## src/rtl/dmem_dbg_arbiter_pkg.sv

```systemverilog
// Shared definitions for the data-memory port: access size codes and the
// debug dump sequencer states.
package dmem_dbg_arbiter_pkg;

  // Access size codes on the memory bhw lines (also used by the MEM stage).
  localparam logic [2:0] BHW_B  = 3'b000;
  localparam logic [2:0] BHW_H  = 3'b001;
  localparam logic [2:0] BHW_W  = 3'b011;
  localparam logic [2:0] BHW_BU = 3'b100;
  localparam logic [2:0] BHW_HU = 3'b101;
  localparam logic [2:0] BHW_WU = 3'b111;

  // Dump sequencer states.
  typedef enum logic [1:0] {
    ST_IDLE,
    ST_ARB,
    ST_HOLD,
    ST_DONE
  } dbg_state_e;

endpackage

```

## src/rtl/dmem_port_mux.sv

```systemverilog
// Drives the data-memory port from either the CPU MEM stage or the debug
// dump engine. The debug side only ever issues full-word reads.
module dmem_port_mux
  import dmem_dbg_arbiter_pkg::*;
#(
  parameter int NB_WIDTH = 32
) (
  input  logic                dbg_sel,
  input  logic [NB_WIDTH-1:0] cpu_addr,
  input  logic [NB_WIDTH-1:0] cpu_wdata,
  input  logic                cpu_read,
  input  logic                cpu_write,
  input  logic [2:0]          cpu_bhw,
  input  logic [NB_WIDTH-1:0] dbg_addr,
  output logic [NB_WIDTH-1:0] mem_addr,
  output logic [NB_WIDTH-1:0] mem_wdata,
  output logic                mem_read,
  output logic                mem_write,
  output logic [2:0]          mem_bhw
);

  // Select the port owner; a debug slot suppresses any CPU store or load.
  always_comb begin
    mem_addr  = cpu_addr;
    mem_wdata = cpu_wdata;
    mem_read  = cpu_read;
    mem_write = cpu_write;
    mem_bhw   = cpu_bhw;
    if (dbg_sel) begin
      mem_addr  = dbg_addr;
      mem_wdata = '0;
      mem_read  = 1'b1;
      mem_write = 1'b0;
      mem_bhw   = BHW_W;
    end
  end

endmodule

```

## src/rtl/dmem_dbg_arbiter.sv

```systemverilog
// Shares the data-memory port between the CPU MEM stage (always preferred)
// and a burst-dump engine that streams N consecutive words to the UART side.
// A starvation counter steals one CPU cycle after MAX_WAIT blocked cycles.
module dmem_dbg_arbiter
  import dmem_dbg_arbiter_pkg::*;
#(
  parameter int NB_WIDTH = 32,
  parameter int NB_ADDR  = 9,
  parameter int MAX_WAIT = 4
) (
  input  logic                i_clk,
  input  logic                i_reset,
  input  logic [NB_WIDTH-1:0] i_cpu_addr,
  input  logic [NB_WIDTH-1:0] i_cpu_wdata,
  input  logic                i_cpu_read,
  input  logic                i_cpu_write,
  input  logic [2:0]          i_cpu_bhw,
  output logic [NB_WIDTH-1:0] o_cpu_rdata,
  output logic                o_cpu_stall,
  input  logic                i_dbg_start,
  input  logic [NB_ADDR-1:0]  i_dbg_base,
  input  logic [NB_ADDR-2:0]  i_dbg_count,
  input  logic                i_dbg_ready,
  output logic [NB_WIDTH-1:0] o_dbg_data,
  output logic                o_dbg_valid,
  output logic                o_dbg_busy,
  output logic                o_dbg_done,
  output logic [NB_WIDTH-1:0] o_mem_addr,
  output logic [NB_WIDTH-1:0] o_mem_wdata,
  output logic                o_mem_read,
  output logic                o_mem_write,
  output logic [2:0]          o_mem_bhw,
  input  logic [NB_WIDTH-1:0] i_mem_rdata
);

  localparam int NB_WAIT = (MAX_WAIT < 1) ? 1 : $clog2(MAX_WAIT + 1);
  localparam int NB_CNT  = NB_ADDR - 1;

  dbg_state_e          state;
  logic [NB_ADDR-1:0]  addr;
  logic [NB_CNT-1:0]   remaining;
  logic [NB_WAIT-1:0]  wait_cnt;
  logic                cpu_busy;
  logic                dbg_slot;

  assign cpu_busy    = i_cpu_read | i_cpu_write;
  // Take the port when the CPU leaves it free, or force it once starved.
  assign dbg_slot    = (state == ST_ARB) &&
                       (!cpu_busy || (wait_cnt == NB_WAIT'(MAX_WAIT)));
  assign o_cpu_stall = dbg_slot & cpu_busy;
  assign o_cpu_rdata = i_mem_rdata;
  assign o_dbg_busy  = (state != ST_IDLE);

  dmem_port_mux #(.NB_WIDTH(NB_WIDTH)) u_mux (
    .dbg_sel   (dbg_slot),
    .cpu_addr  (i_cpu_addr),
    .cpu_wdata (i_cpu_wdata),
    .cpu_read  (i_cpu_read),
    .cpu_write (i_cpu_write),
    .cpu_bhw   (i_cpu_bhw),
    .dbg_addr  (NB_WIDTH'(addr)),
    .mem_addr  (o_mem_addr),
    .mem_wdata (o_mem_wdata),
    .mem_read  (o_mem_read),
    .mem_write (o_mem_write),
    .mem_bhw   (o_mem_bhw)
  );

  // Dump sequencer: address/count stepping, starvation count, output register.
  always_ff @(posedge i_clk or posedge i_reset) begin
    if (i_reset) begin
      state       <= ST_IDLE;
      addr        <= '0;
      remaining   <= '0;
      wait_cnt    <= '0;
      o_dbg_data  <= '0;
      o_dbg_valid <= 1'b0;
      o_dbg_done  <= 1'b0;
    end else begin
      o_dbg_done <= 1'b0;
      case (state)
        ST_IDLE: begin
          if (i_dbg_start) begin
            if (i_dbg_count != '0) begin
              addr      <= i_dbg_base & ~NB_ADDR'(3);
              remaining <= i_dbg_count;
              wait_cnt  <= '0;
              state     <= ST_ARB;
            end else begin
              o_dbg_done <= 1'b1;
            end
          end
        end
        ST_ARB: begin
          if (dbg_slot) begin
            o_dbg_data  <= i_mem_rdata;
            o_dbg_valid <= 1'b1;
            state       <= ST_HOLD;
          end else begin
            wait_cnt <= wait_cnt + NB_WAIT'(1);
          end
        end
        ST_HOLD: begin
          if (i_dbg_ready) begin
            o_dbg_valid <= 1'b0;
            addr        <= addr + NB_ADDR'(4);
            remaining   <= remaining - NB_CNT'(1);
            if (remaining == NB_CNT'(1)) begin
              state      <= ST_DONE;
              o_dbg_done <= 1'b1;
            end else begin
              state    <= ST_ARB;
              wait_cnt <= '0;
            end
          end
        end
        ST_DONE: state <= ST_IDLE;
        default: state <= ST_IDLE;
      endcase
    end
  end

endmodule

```

## config.mk

```make
export PLATFORM = ihp-sg13g2
export DESIGN_NAME = dmem_dbg_arbiter
export DESIGN_NICKNAME = d
export VERILOG_FILES = /design/src/rtl/dmem_dbg_arbiter_pkg.sv /design/src/rtl/dmem_port_mux.sv /design/src/rtl/dmem_dbg_arbiter.sv
export SDC_FILE = /design/constraint.sdc
export NUM_CORES = 1
export LEC_CHECK = 0
export ABC_CLOCK_PERIOD_IN_PS = 1800
export BUFFER_PORTS_ARGS = -buffer_cell sg13g2_buf_2
export CORE_MARGIN = 20
export CORE_UTILIZATION = 25
export CTS_CLUSTER_DIAMETER = 50
export DETAILED_ROUTE_END_ITERATION = 7
export MAX_ROUTING_LAYER = Metal4
export PLACE_DENSITY = 0.59
export SETUP_SLACK_MARGIN = 0.3
export SYNTH_ARGS = -nofsm -noshare
export SYNTH_HDL_FRONTEND = slang
export SYNTH_SLANG_ARGS = --single-unit
export TNS_END_PERCENT = 100
```

## constraint.sdc

```tcl
create_clock -name i_clk -period 1.8 [get_ports i_clk]
set_input_delay 0 -clock i_clk [delete_from_list [all_inputs] [get_ports i_clk]]
set_output_delay 0 -clock i_clk [all_outputs]
set_load 0.01 [all_outputs]
```

==> impl_metrics.env, run 1 <==
export IMPL_vias_per_cell=5.179
export IMPL_hp_class="primary input to flip-flop"
export IMPL_synthCells=333
export IMPL_ys_seq_elements=54
export IMPL_start_util_pct=26.12
export IMPL_grt_use_total_pct=8.708
export IMPL_synth_nets=455
export IMPL_rr_worst_depth=6
export IMPL_p_leak_nw=889.4
export IMPL_yosysSeqAreaShare_pct=47.38
export IMPL_end_kind="output pin"
export IMPL_tritoncts="done"
export IMPL_cts_root_buf="buf_8"
export IMPL_grt_pass1_wl_mm=25.18
export IMPL_ys_flop_type="dfrbpq_1"
export IMPL_rsz0062_at_grt="yes"
export IMPL_antenna_found_initial=0
export IMPL_yosysTopAreaCell="dfrbpq_1"
export IMPL_clk_latency_ps=180
export IMPL_path_clk_slew_ps=30
export IMPL_synth_cell_type_count=27
export IMPL_synth_area_leaders="dfrbpq_1 47%, mux2_1 13%, nor2b_1 10%, buf_1 4.5%, o21ai_1 2.9%"
export IMPL_drc=0
export IMPL_finalCritPeriodShare_pct=76.35
export IMPL_synth_avg_cell_area_um2=16.77
export IMPL_drt_initial_drc_count=115
export IMPL_ir_drop_v=0.005706
export IMPL_slew_violations=0
export IMPL_reg2reg_to="remaining[1]"
export IMPL_tns_ps=0
export IMPL_die_h_um=189.4
export IMPL_grt_ovfl_total=0
export IMPL_syn_area_um2=5583
export IMPL_antenna_cells=0
export IMPL_worstSetupStartpoint="state[0]"
export IMPL_numCtsBuffers=9
export IMPL_drive_above_1_share_pct=47.87
export IMPL_drv_cap=0
export IMPL_grt_pass1_vias=3342
export IMPL_finalClockSkew_ps=4.792
export IMPL_ctsHoldBuffers=0
export IMPL_crit_end="o_mem_addr[9]"
export IMPL_h_tree_depth=3
export IMPL_use_metal2_pct=14.72
export IMPL_clk_path_buf_depth=2
export IMPL_worstMarginPinSlew_ps=278.0
export IMPL_grt_busiest_layer="Metal2"
export IMPL_die_width_um=189.4
export IMPL_cp_required_ps=1800
export IMPL_dp_hpwl_mm=15.18
export IMPL_status="complete, no violations"
export IMPL_yosysTopAreaCellShare_pct=47.38
export IMPL_grt_max_degree=9
export IMPL_slew_headroom_pct=88.91
export IMPL_grtUsagemetal3_pct=10.79
export IMPL_wl_per_cell_um=29.76
export IMPL_row_count=38
export IMPL_worstSetupPathType="flip-flop to output pin"
export IMPL_num_vias=3040
export IMPL_clkSinkCount=54
export IMPL_hold_viol_final=0
export IMPL_fmax_mhz=727.6
export IMPL_portBuffers=256
export IMPL_powerDensity_nw_per_um2=661.4
export IMPL_synth_most_common_cell="nor2b_1"
export IMPL_coreArea_um2=21370
export IMPL_syn2layout_area_growth_pct=42.54
export IMPL_taps=0
export IMPL_routed_wl_mm=17.47
export IMPL_postRouteAntennaNets=0
export IMPL_regToRegSetupSlack_ps=440
export IMPL_yosysWarnings=1
export IMPL_io_pins=259
export IMPL_metal4_usage_pct=0
export IMPL_finalCriticalPeriod_ps=1374
export IMPL_synthTopCellsByCount="63 x nor2b_1, 54 x dfrbpq_1, 41 x mux2_1"
export IMPL_fin_util_pct=37.23
export IMPL_path_max_fanout=8
export IMPL_dieArea_um2=35890
export IMPL_drt_pass1_iter_count=4
export IMPL_setup_violations_final=0
export IMPL_gp_congestion=0.8088
export IMPL_worst_ep_arrival_time_ps=1370
export IMPL_finish_net_count=709
export IMPL_critPathLaunchType="flip-flop"
export IMPL_r2r_start="state[1]"
export IMPL_drv_fanout=0
[registers in the layout, indices dropped and copies added, names as in the netlist]
name and cells:
addr 7, o_dbg_data 32, o_dbg_done 1, o_dbg_valid 1, remaining 8, state 2
wait_cnt 3
[layout by cell type (no fill, tap or decap), types with 9 or more instances in the layout]
master    instances
nor2_1           11
a21oi_1          16
buf_8             9
nor2b_1          61
buf_2           266
inv_1            12
dfrbpq_1         54
nand2_1          17
buf_1            27
o21ai_1          18
mux2_1           41
[power breakdown]
part	internal [mW]	total (mW)	switching, mW
Sequential	2.42	2.66	0.242
Combinational	0.991	1.94	0.951
Clock	0.372	0.659	0.287
Total	3.78	5.26	1.48
[per-layer routing]
layer | vias to the layer above | wire length, um
Metal4 | 0 | 140
Metal3 | 21 | 8338
Metal1 | 1642 | -
Metal2 | 1377 | 8990
Metal5 | - | 0
[critical path, cell delays in order (launching register included)]
cell	delay, ps
dfrbpq_1	220
nor2b_2	170
nor2b_2	140
buf_2	120
buf_2	130
buf_2	110
buf_1	150
nor2b_1	70
buf_2	90
[final cells by class]
cell class | instances | area (um2)
clock inverter | 2 | 10.89
multi-input combinational | 218 | 2411
clock buffer | 9 | 212.3
inverter | 10 | 54.43
timing repair buffer | 294 | 2624
fill | 1379 | 13420
sequential | 54 | 2645
[cell families after synthesis]
family | synth area share [%]
buffers and inverters | 9.555
and+or+nand+nor | 21.38
DFF | 47.38
AOI/OAI and AO/OA | 8.351
muxes | 13.32
[per-stage QoR]
stage	hold WS, ps	power (mW)	area, um2	cells	setup WS, ps
3_3_place_gp	136.5	4.581	7700	573	326.9
3_5_place_dp	137.0	4.623	7708	574	253.8
6_report	21.10	5.264	7958	587	425.7
2_1_floorplan	66.92	3.779	5583	333	646.4
5_1_grt	6.948	5.575	7958	587	280.3
4_1_cts	6.935	5.317	7953	587	325.3
[how the worst min path moves through the flow]
stage / startpoint / end / slack (ps) / cells after the start
final: i_mem_rdata[13] / o_dbg_data[13] / 20 / 2
after floorplan: i_mem_rdata[0] / o_cpu_rdata[0] / 70 / 1
after detailed placement: i_mem_rdata[9] / o_cpu_rdata[9] / 140 / 2
after CTS: i_mem_rdata[9] / o_dbg_data[9] / 7 / 2
after global routing: i_mem_rdata[13] / o_dbg_data[13] / 7 / 2
after global placement: i_mem_rdata[19] / o_cpu_rdata[19] / 140 / 2
[repair_timing]
action                                  CTS  global route
endpoints found under the setup margin   57            14
setup buffers                             2             0
gates resized for setup                   2             3
Power figures use the tool's default switching activity.
==> run 2: changes to the inputs <==
--- a/config.mk
+++ b/config.mk
@@ -5,14 +5,14 @@
 export SDC_FILE = /design/constraint.sdc
 export NUM_CORES = 1
 export LEC_CHECK = 0
-export ABC_CLOCK_PERIOD_IN_PS = 1800
+export ABC_CLOCK_PERIOD_IN_PS = 1200
 export BUFFER_PORTS_ARGS = -buffer_cell sg13g2_buf_2
 export CORE_MARGIN = 20
 export CORE_UTILIZATION = 25
 export CTS_CLUSTER_DIAMETER = 50
 export DETAILED_ROUTE_END_ITERATION = 7
 export MAX_ROUTING_LAYER = Metal4
-export PLACE_DENSITY = 0.59
+export PLACE_DENSITY = 0.61
 export SETUP_SLACK_MARGIN = 0.3
 export SYNTH_ARGS = -nofsm -noshare
 export SYNTH_HDL_FRONTEND = slang
==> constraint.sdc (replaced) <==
create_clock -name i_clk -period 1.2 [get_ports i_clk]
set_input_delay 0 -clock i_clk [delete_from_list [all_inputs] [get_ports i_clk]]
set_output_delay 0 -clock i_clk [all_outputs]
set_load 0.01 [all_outputs]
==> run 2 against run 1 <==
Global-route usage increased by 0.62 points; non-clock buffer count increased by 44; clock power increased by 51%; via count increased by 8.2%; critical path depth decreased by 2; largest power group is now combinational cells; critical endpoint is now wait_cnt[0]; die area unchanged; core utilization increased by 7.2 points; highest routed layer unchanged; first-iteration DRC count increased by 34%.
==> impl_metrics.env, run 2 (synthesis results as in run 1) <==
export IMPL_hp_class="primary input to flip-flop"
export IMPL_status="complete, no violations"
export IMPL_drv_cap=0
export IMPL_portBuffers=256
export IMPL_drc=0
export IMPL_place_inst=592
export IMPL_taps=0
export IMPL_fin_cells=631
export IMPL_power_switching_mw=2.566
export IMPL_intPower_mw=6.668
export IMPL_finish_net_count=753
export IMPL_path_clk_slew_ps=30
export IMPL_grt_max_degree=9
export IMPL_holdCritStartpoint="i_mem_rdata[26]"
export IMPL_largestRegisters="o_dbg_data x32, remaining x8, addr x7"
export IMPL_routed_wl_mm=19.03
export IMPL_finalCriticalPeriod_ps=1094
export IMPL_worst_ep_arrival_time_ps=1140
export IMPL_p_leak_nw=836.4
export IMPL_stdcell_area_um2=9498
export IMPL_final_cell_mix="268 x buf_2, 50 x dfrbpq_1, 41 x nor2b_2, 41 x mux2_1, 33 x buf_8"
export IMPL_worstMarginPinSlew_ps=231.7
export IMPL_hold_viol_final=0
export IMPL_power_frac_comb_pct=45.6
export IMPL_grt_pass1_wl_mm=27.24
export IMPL_antenna_found_initial=0
export IMPL_switching_share_pct=27.78
export IMPL_p_seq_share_pct=43.6
export IMPL_largest_register="o_dbg_data"
export IMPL_tritoncts="done"
export IMPL_ctsHoldBuffers=0
export IMPL_clk_latency_ps=170
export IMPL_hold_depth=2
export IMPL_worstSetupPathType="flip-flop to flip-flop"
export IMPL_r2r_start="state[1]"
export IMPL_gp_congestion=0.8158
export IMPL_powerDensity_nw_per_um2=972.3
export IMPL_start_util_pct=26.12
export IMPL_drt_initial_drc_count=154
export IMPL_slew_violations=0
export IMPL_dpl_cell_area_um2=7949
export IMPL_end_kind="flip-flop"
export IMPL_h_tree_depth=3
export IMPL_num_vias=3288
export IMPL_fmax_mhz=914.4
export IMPL_grt_use_total_pct=9.329
export IMPL_regToRegSetupSlack_ps=110
export IMPL_finalCritPeriodShare_pct=91.14
export IMPL_rsz0062_at_grt="yes"
export IMPL_syn2layout_area_growth_pct=70.13
export IMPL_drt_pass1_iter_count=4
export IMPL_drv_fanout=0
export IMPL_worstHoldEndpoint="o_dbg_data[26]"
export IMPL_tns_ps=0
export IMPL_numCtsBuffers=9
export IMPL_coreArea_um2=21370
export IMPL_largest_register_ff_count=32
export IMPL_vias_per_cell=5.211
export IMPL_dieArea_um2=35890
export IMPL_row_count=38
export IMPL_cp_required_ps=1240
export IMPL_grt_ovfl_total=0
export IMPL_ir_drop_v=0.006295
export IMPL_grt_pass1_vias=3587
export IMPL_layout_commonest_cell="buf_2"
export IMPL_rr_worst_depth=6
export IMPL_critPathLaunchType="flip-flop"
export IMPL_finalClockSkew_ps=4.989
export IMPL_clk_path_buf_depth=2
export IMPL_slew_headroom_pct=90.76
export IMPL_wl_per_cell_um=30.15
export IMPL_drive_above_1_share_pct=61.49
export IMPL_cts_root_buf="buf_8"
export IMPL_die_width_um=189.4
export IMPL_path_max_fanout=6
export IMPL_postRouteAntennaNets=0
export IMPL_antenna_cells=0
export IMPL_die_h_um=189.4
export IMPL_setup_violations_final=0
export IMPL_clock_power_share_pct=10.8
export IMPL_dp_hpwl_mm=15.49
export IMPL_clkSinkCount=54
export IMPL_io_pins=259
export IMPL_reg2reg_to="wait_cnt[0]"
run 2: per-layer routing:
metal	up-vias	wire, um	share of wire, %	GRT usage [%]
Metal5	-	0	0	-
Metal3	38	8336	44	10.78
Metal1	1730	-	-	-
Metal2	1520	10440	55	16.71
Metal4	0	254	1.3	0.07436
run 2: critical path, cell delays in order, from the launching register on:
cell      delay [ps]
dfrbpq_2         210
mux2_1           150
nand2b_1          80
buf_2            110
buf_8             80
a221oi_1         220
a21oi_1          130
run 2: power by group through the flow:
stage / Clock (mW) / Combinational (mW) / Sequential [mW]
global route: 1.11 / 4.53 / 4.11
global placement: 0 / 3.06 / 4.00
detailed placement: 0 / 3.10 / 4.03
floorplan: 0 / 1.66 / 4.04
finish: 0.994 / 4.21 / 4.03
CTS: 1.03 / 3.88 / 4.02
run 2: layout make-up:
type / count / area [um2]
Fill cell: 1276 / 11880
Sequential cell: 54 / 2653
Clock buffer: 9 / 212.3
Clock inverter: 2 / 10.89
Timing Repair Buffer: 338 / 3903
Multi-Input combinational cell: 218 / 2664
Inverter: 10 / 56.25
run 2: worst max-delay path by stage:
stage | startpoint | to | slack, ps | depth (start not counted)
6_report | state[1] | wait_cnt[0] | 110 | 6
5_1_grt | state[0] | o_mem_bhw[1] | 50 | 7
4_1_cts | state[0] | o_mem_addr[8] | 120 | 6
3_5_place_dp | state[1] | remaining[1] | 30 | 6
3_3_place_gp | state[1] | remaining[3] | 80 | 6
2_1_floorplan | state[1] | remaining[1] | 170 | 7
run 2: what timing repair did:
action                                  in CTS  in global routing
pin swaps                                   17                 11
endpoints found under the setup margin     124                124
gates resized for setup                     93                 59
setup buffers                               22                  6
endpoints found under the hold margin        0                  0
run 2: per-stage QoR:
| stage | utilization [%] | setup slack [ps] | hold slack, ps | power [mW] |
|---|---|---|---|---|
| after floorplan | - | 165.1 | 66.92 | 5.703 |
| after global placement | 37.19 | 84.04 | 136.4 | 7.065 |
| after detailed placement | 37.19 | 27.39 | 136.9 | 7.126 |
| after CTS | 42.28 | 115.5 | 8.011 | 8.928 |
| after global routing | 44.44 | 53.47 | 6.520 | 9.741 |
| final | 44.44 | 106.3 | 25.33 | 9.235 |
==> run 3: changes to the inputs <==
--- a/config.mk
+++ b/config.mk
@@ -5,6 +5,7 @@
 export SDC_FILE = /design/constraint.sdc
 export NUM_CORES = 1
 export LEC_CHECK = 0
+export ABC_AREA = 1
 export ABC_CLOCK_PERIOD_IN_PS = 1200
 export BUFFER_PORTS_ARGS = -buffer_cell sg13g2_buf_2
 export CORE_MARGIN = 20
==> run 3 against run 2 <==
Largest power group unchanged; die area is 3.5% higher; largest cell class unchanged; clock-buffer cell count increased by 5; synthesized area up 4.4%; worst hold slack got worse by 4.8 ps; critical endpoint is now wait_cnt[2]; critical path type unchanged.
==> impl_metrics.env, run 3 <==
export IMPL_synth_nets=521
export IMPL_largest_register_ff_count=32
export IMPL_path_max_fanout=4
export IMPL_worstSetupStartpoint="wait_cnt[0]"
export IMPL_yosysTopAreaCell="dfrbpq_1"
export IMPL_yosysWarnings=1
export IMPL_grt_ovfl_total=0
export IMPL_worst_ep_arrival_time_ps=1190
export IMPL_syn2layout_area_growth_pct=74.88
export IMPL_numCtsBuffers=9
export IMPL_drt_initial_drc_count=161
export IMPL_path_clk_slew_ps=30
export IMPL_worstSetupPathType="flip-flop to flip-flop"
export IMPL_intPower_mw=6.911
export IMPL_slew_headroom_pct=91.10
export IMPL_antenna_found_initial=0
export IMPL_start_util_pct=25.98
export IMPL_critPathLaunchType="flip-flop"
export IMPL_n_fill_cell=1360
export IMPL_p_seq_share_pct=41.2
export IMPL_portBuffers=256
export IMPL_r2r_start="wait_cnt[0]"
export IMPL_clock_power_share_pct=10.8
export IMPL_status="complete, no violations"
export IMPL_row_count=39
export IMPL_layout_commonest_cell="buf_2"
export IMPL_yosysTopAreaCellShare_pct=45.39
export IMPL_drv_fanout=0
export IMPL_clk_latency_ps=180
export IMPL_wl_per_cell_um=27.84
export IMPL_synth_avg_cell_area_um2=14.61
export IMPL_hp_class="primary input to flip-flop"
export IMPL_power_switching_mw=2.903
export IMPL_vias_per_cell=4.969
export IMPL_dieArea_um2=37130
export IMPL_clk_path_buf_depth=2
export IMPL_die_width_um=192.7
export IMPL_hold_depth=3
export IMPL_p_leak_nw=860.7
export IMPL_cts_root_buf="buf_8"
export IMPL_slew_violations=0
export IMPL_num_vias=3573
export IMPL_power_mw=9.815
export IMPL_rr_worst_depth=13
export IMPL_grt_use_total_pct=9.266
export IMPL_die_h_um=192.7
export IMPL_power_frac_comb_pct=48.0
export IMPL_finalCriticalPeriod_ps=1123
export IMPL_largest_register="o_dbg_data"
export IMPL_synthCells=399
export IMPL_ys_seq_elements=54
export IMPL_ys_flop_type="dfrbpq_1"
export IMPL_synth_cell_type_count=24
export IMPL_synth_area_leaders="dfrbpq_1 45%, mux2_1 10%, nor2b_1 9.8%, nand2_1 8.1%, buf_1 4.4%"
export IMPL_setup_violations_final=0
export IMPL_routed_wl_mm=20.02
export IMPL_coreArea_um2=22430
export IMPL_dp_hpwl_mm=15.96
export IMPL_taps=0
export IMPL_syn_area_um2=5828
export IMPL_worstMarginPinSlew_ps=223.2
export IMPL_drt_pass1_iter_count=4
export IMPL_postRouteAntennaNets=0
export IMPL_final_cell_mix="268 x buf_2, 49 x buf_1, 47 x dfrbpq_1"
export IMPL_grt_max_degree=9
export IMPL_gp_congestion=0.8216
export IMPL_h_tree_depth=3
export IMPL_largestRegisters="o_dbg_data x32, remaining x8, addr x7"
export IMPL_drv_cap=0
export IMPL_end_kind="flip-flop"
export IMPL_holdCritStartpoint="i_dbg_start"
export IMPL_grt_pass1_wl_mm=27.57
export IMPL_switching_share_pct=29.58
export IMPL_ir_drop_v=0.03530
export IMPL_synthTopCellsByCount="65 x nand2_1, 63 x nor2b_1, 54 x dfrbpq_1"
export IMPL_hold_viol_final=0
export IMPL_fmax_mhz=890.5
export IMPL_tritoncts="done"
export IMPL_rsz0062_at_grt="yes"
export IMPL_synth_most_common_cell="nand2_1"
export IMPL_finish_net_count=836
export IMPL_antenna_cells=0
export IMPL_finalCritPeriodShare_pct=93.58
export IMPL_grt_pass1_vias=3722
export IMPL_cp_required_ps=1260
export IMPL_yosysSeqAreaShare_pct=45.39
export IMPL_io_pins=259
export IMPL_drc=0
export IMPL_drive_above_1_share_pct=57.30
export IMPL_finalClockSkew_ps=4.702
export IMPL_clkSinkCount=54
export IMPL_powerDensity_nw_per_um2=963.1
export IMPL_tns_ps=0
-- run 3: layer usage --
layer | vias to the layer above | GRT usage [%] | wire [um]
Metal3 | 60 | 10.38 | 8219
Metal4 | 0 | 0 | 246
Metal5 | - | - | 0
Metal1 | 1922 | - | -
Metal2 | 1591 | 17.10 | 11550
-- run 3: logic make-up (layout without fill, tap and decap cells) --
kind of cell,Yosys count,after routing,share of synthesized area (%)
compound gates,41,41,6.475
mux,33,33,10.27
simple gates,186,186,26.53
buf+inv,83,403,10.83
xor+xnor,2,2,0.4981
flops,54,54,45.39
-- run 3: power by group through the flow --
stage / clock (mW) / sequential [mW] / combinational [mW]
2_1_floorplan: 0 / 4.09 / 1.76
3_3_place_gp: 0 / 4.02 / 3.23
3_5_place_dp: 0 / 4.04 / 3.29
4_1_cts: 1.09 / 4.04 / 4.05
5_1_grt: 1.16 / 4.11 / 5.06
6_report: 1.06 / 4.04 / 4.71
-- run 3: worst paths after layout --
check | endpoint | slack (ps)
max | wait_cnt[2] | 80
min | o_dbg_done | 20
max reg2reg | wait_cnt[2] | 80
min reg2reg | remaining[5] | 310
max in group asynchronous | addr[3] | 700
min in group asynchronous | o_dbg_data[17] | 100
-- run 3: area by class of cell --
class | count | area (um2) | area share [%]
repair buffers | 353 | 4195 | 41.16
multi-input cells | 262 | 2840 | 27.86
flip-flops and latches | 54 | 2658 | 26.08
clock buffers | 14 | 248.6 | 2.439
inverters | 34 | 239.5 | 2.350
clock inverters | 2 | 10.89 | 0.1068
-- run 3: stage by stage --
| stage | util (%) | hold slack (ps) | area (um2) | worst slack [ps] | cells |
|---|---|---|---|---|---|
| 5_1_grt | 45.43 | 0.09412 | 10190 | 10.20 | 719 |
| 6_report | 45.43 | 20.56 | 10190 | 77.07 | 719 |
| 4_1_cts | 41.67 | 1.830 | 9348 | 125.8 | 697 |
| 3_5_place_dp | 36.51 | 135.8 | 8190 | -3.836 | 652 |
| 3_3_place_gp | 36.51 | 136.1 | 8190 | 48.33 | 652 |
| 2_1_floorplan | - | 66.92 | 5884 | 263.0 | 399 |
-- run 3: timing repair --
| action | in CTS | in global routing |
|---|---|---|
| setup endpoints to repair | 123 | 124 |
| setup buffers | 28 | 21 |
| hold endpoints to repair | 1 | 1 |
| pin swaps | 13 | 21 |
| gates resized for setup | 93 | 80 |
| hold buffers | 1 | 1 |
-- run 3: worst max-delay path: stages (launching register included) --
cell and delay (ps):
dfrbpq_2 200, inv_4 30, nand3_1 50, buf_1 80, buf_1 60, buf_1 60
buf_1 60, nand3_1 70, nand2_1 60, nand2_2 60, nor2_2 120, inv_2 60
nand2_1 40, nand2_1 40
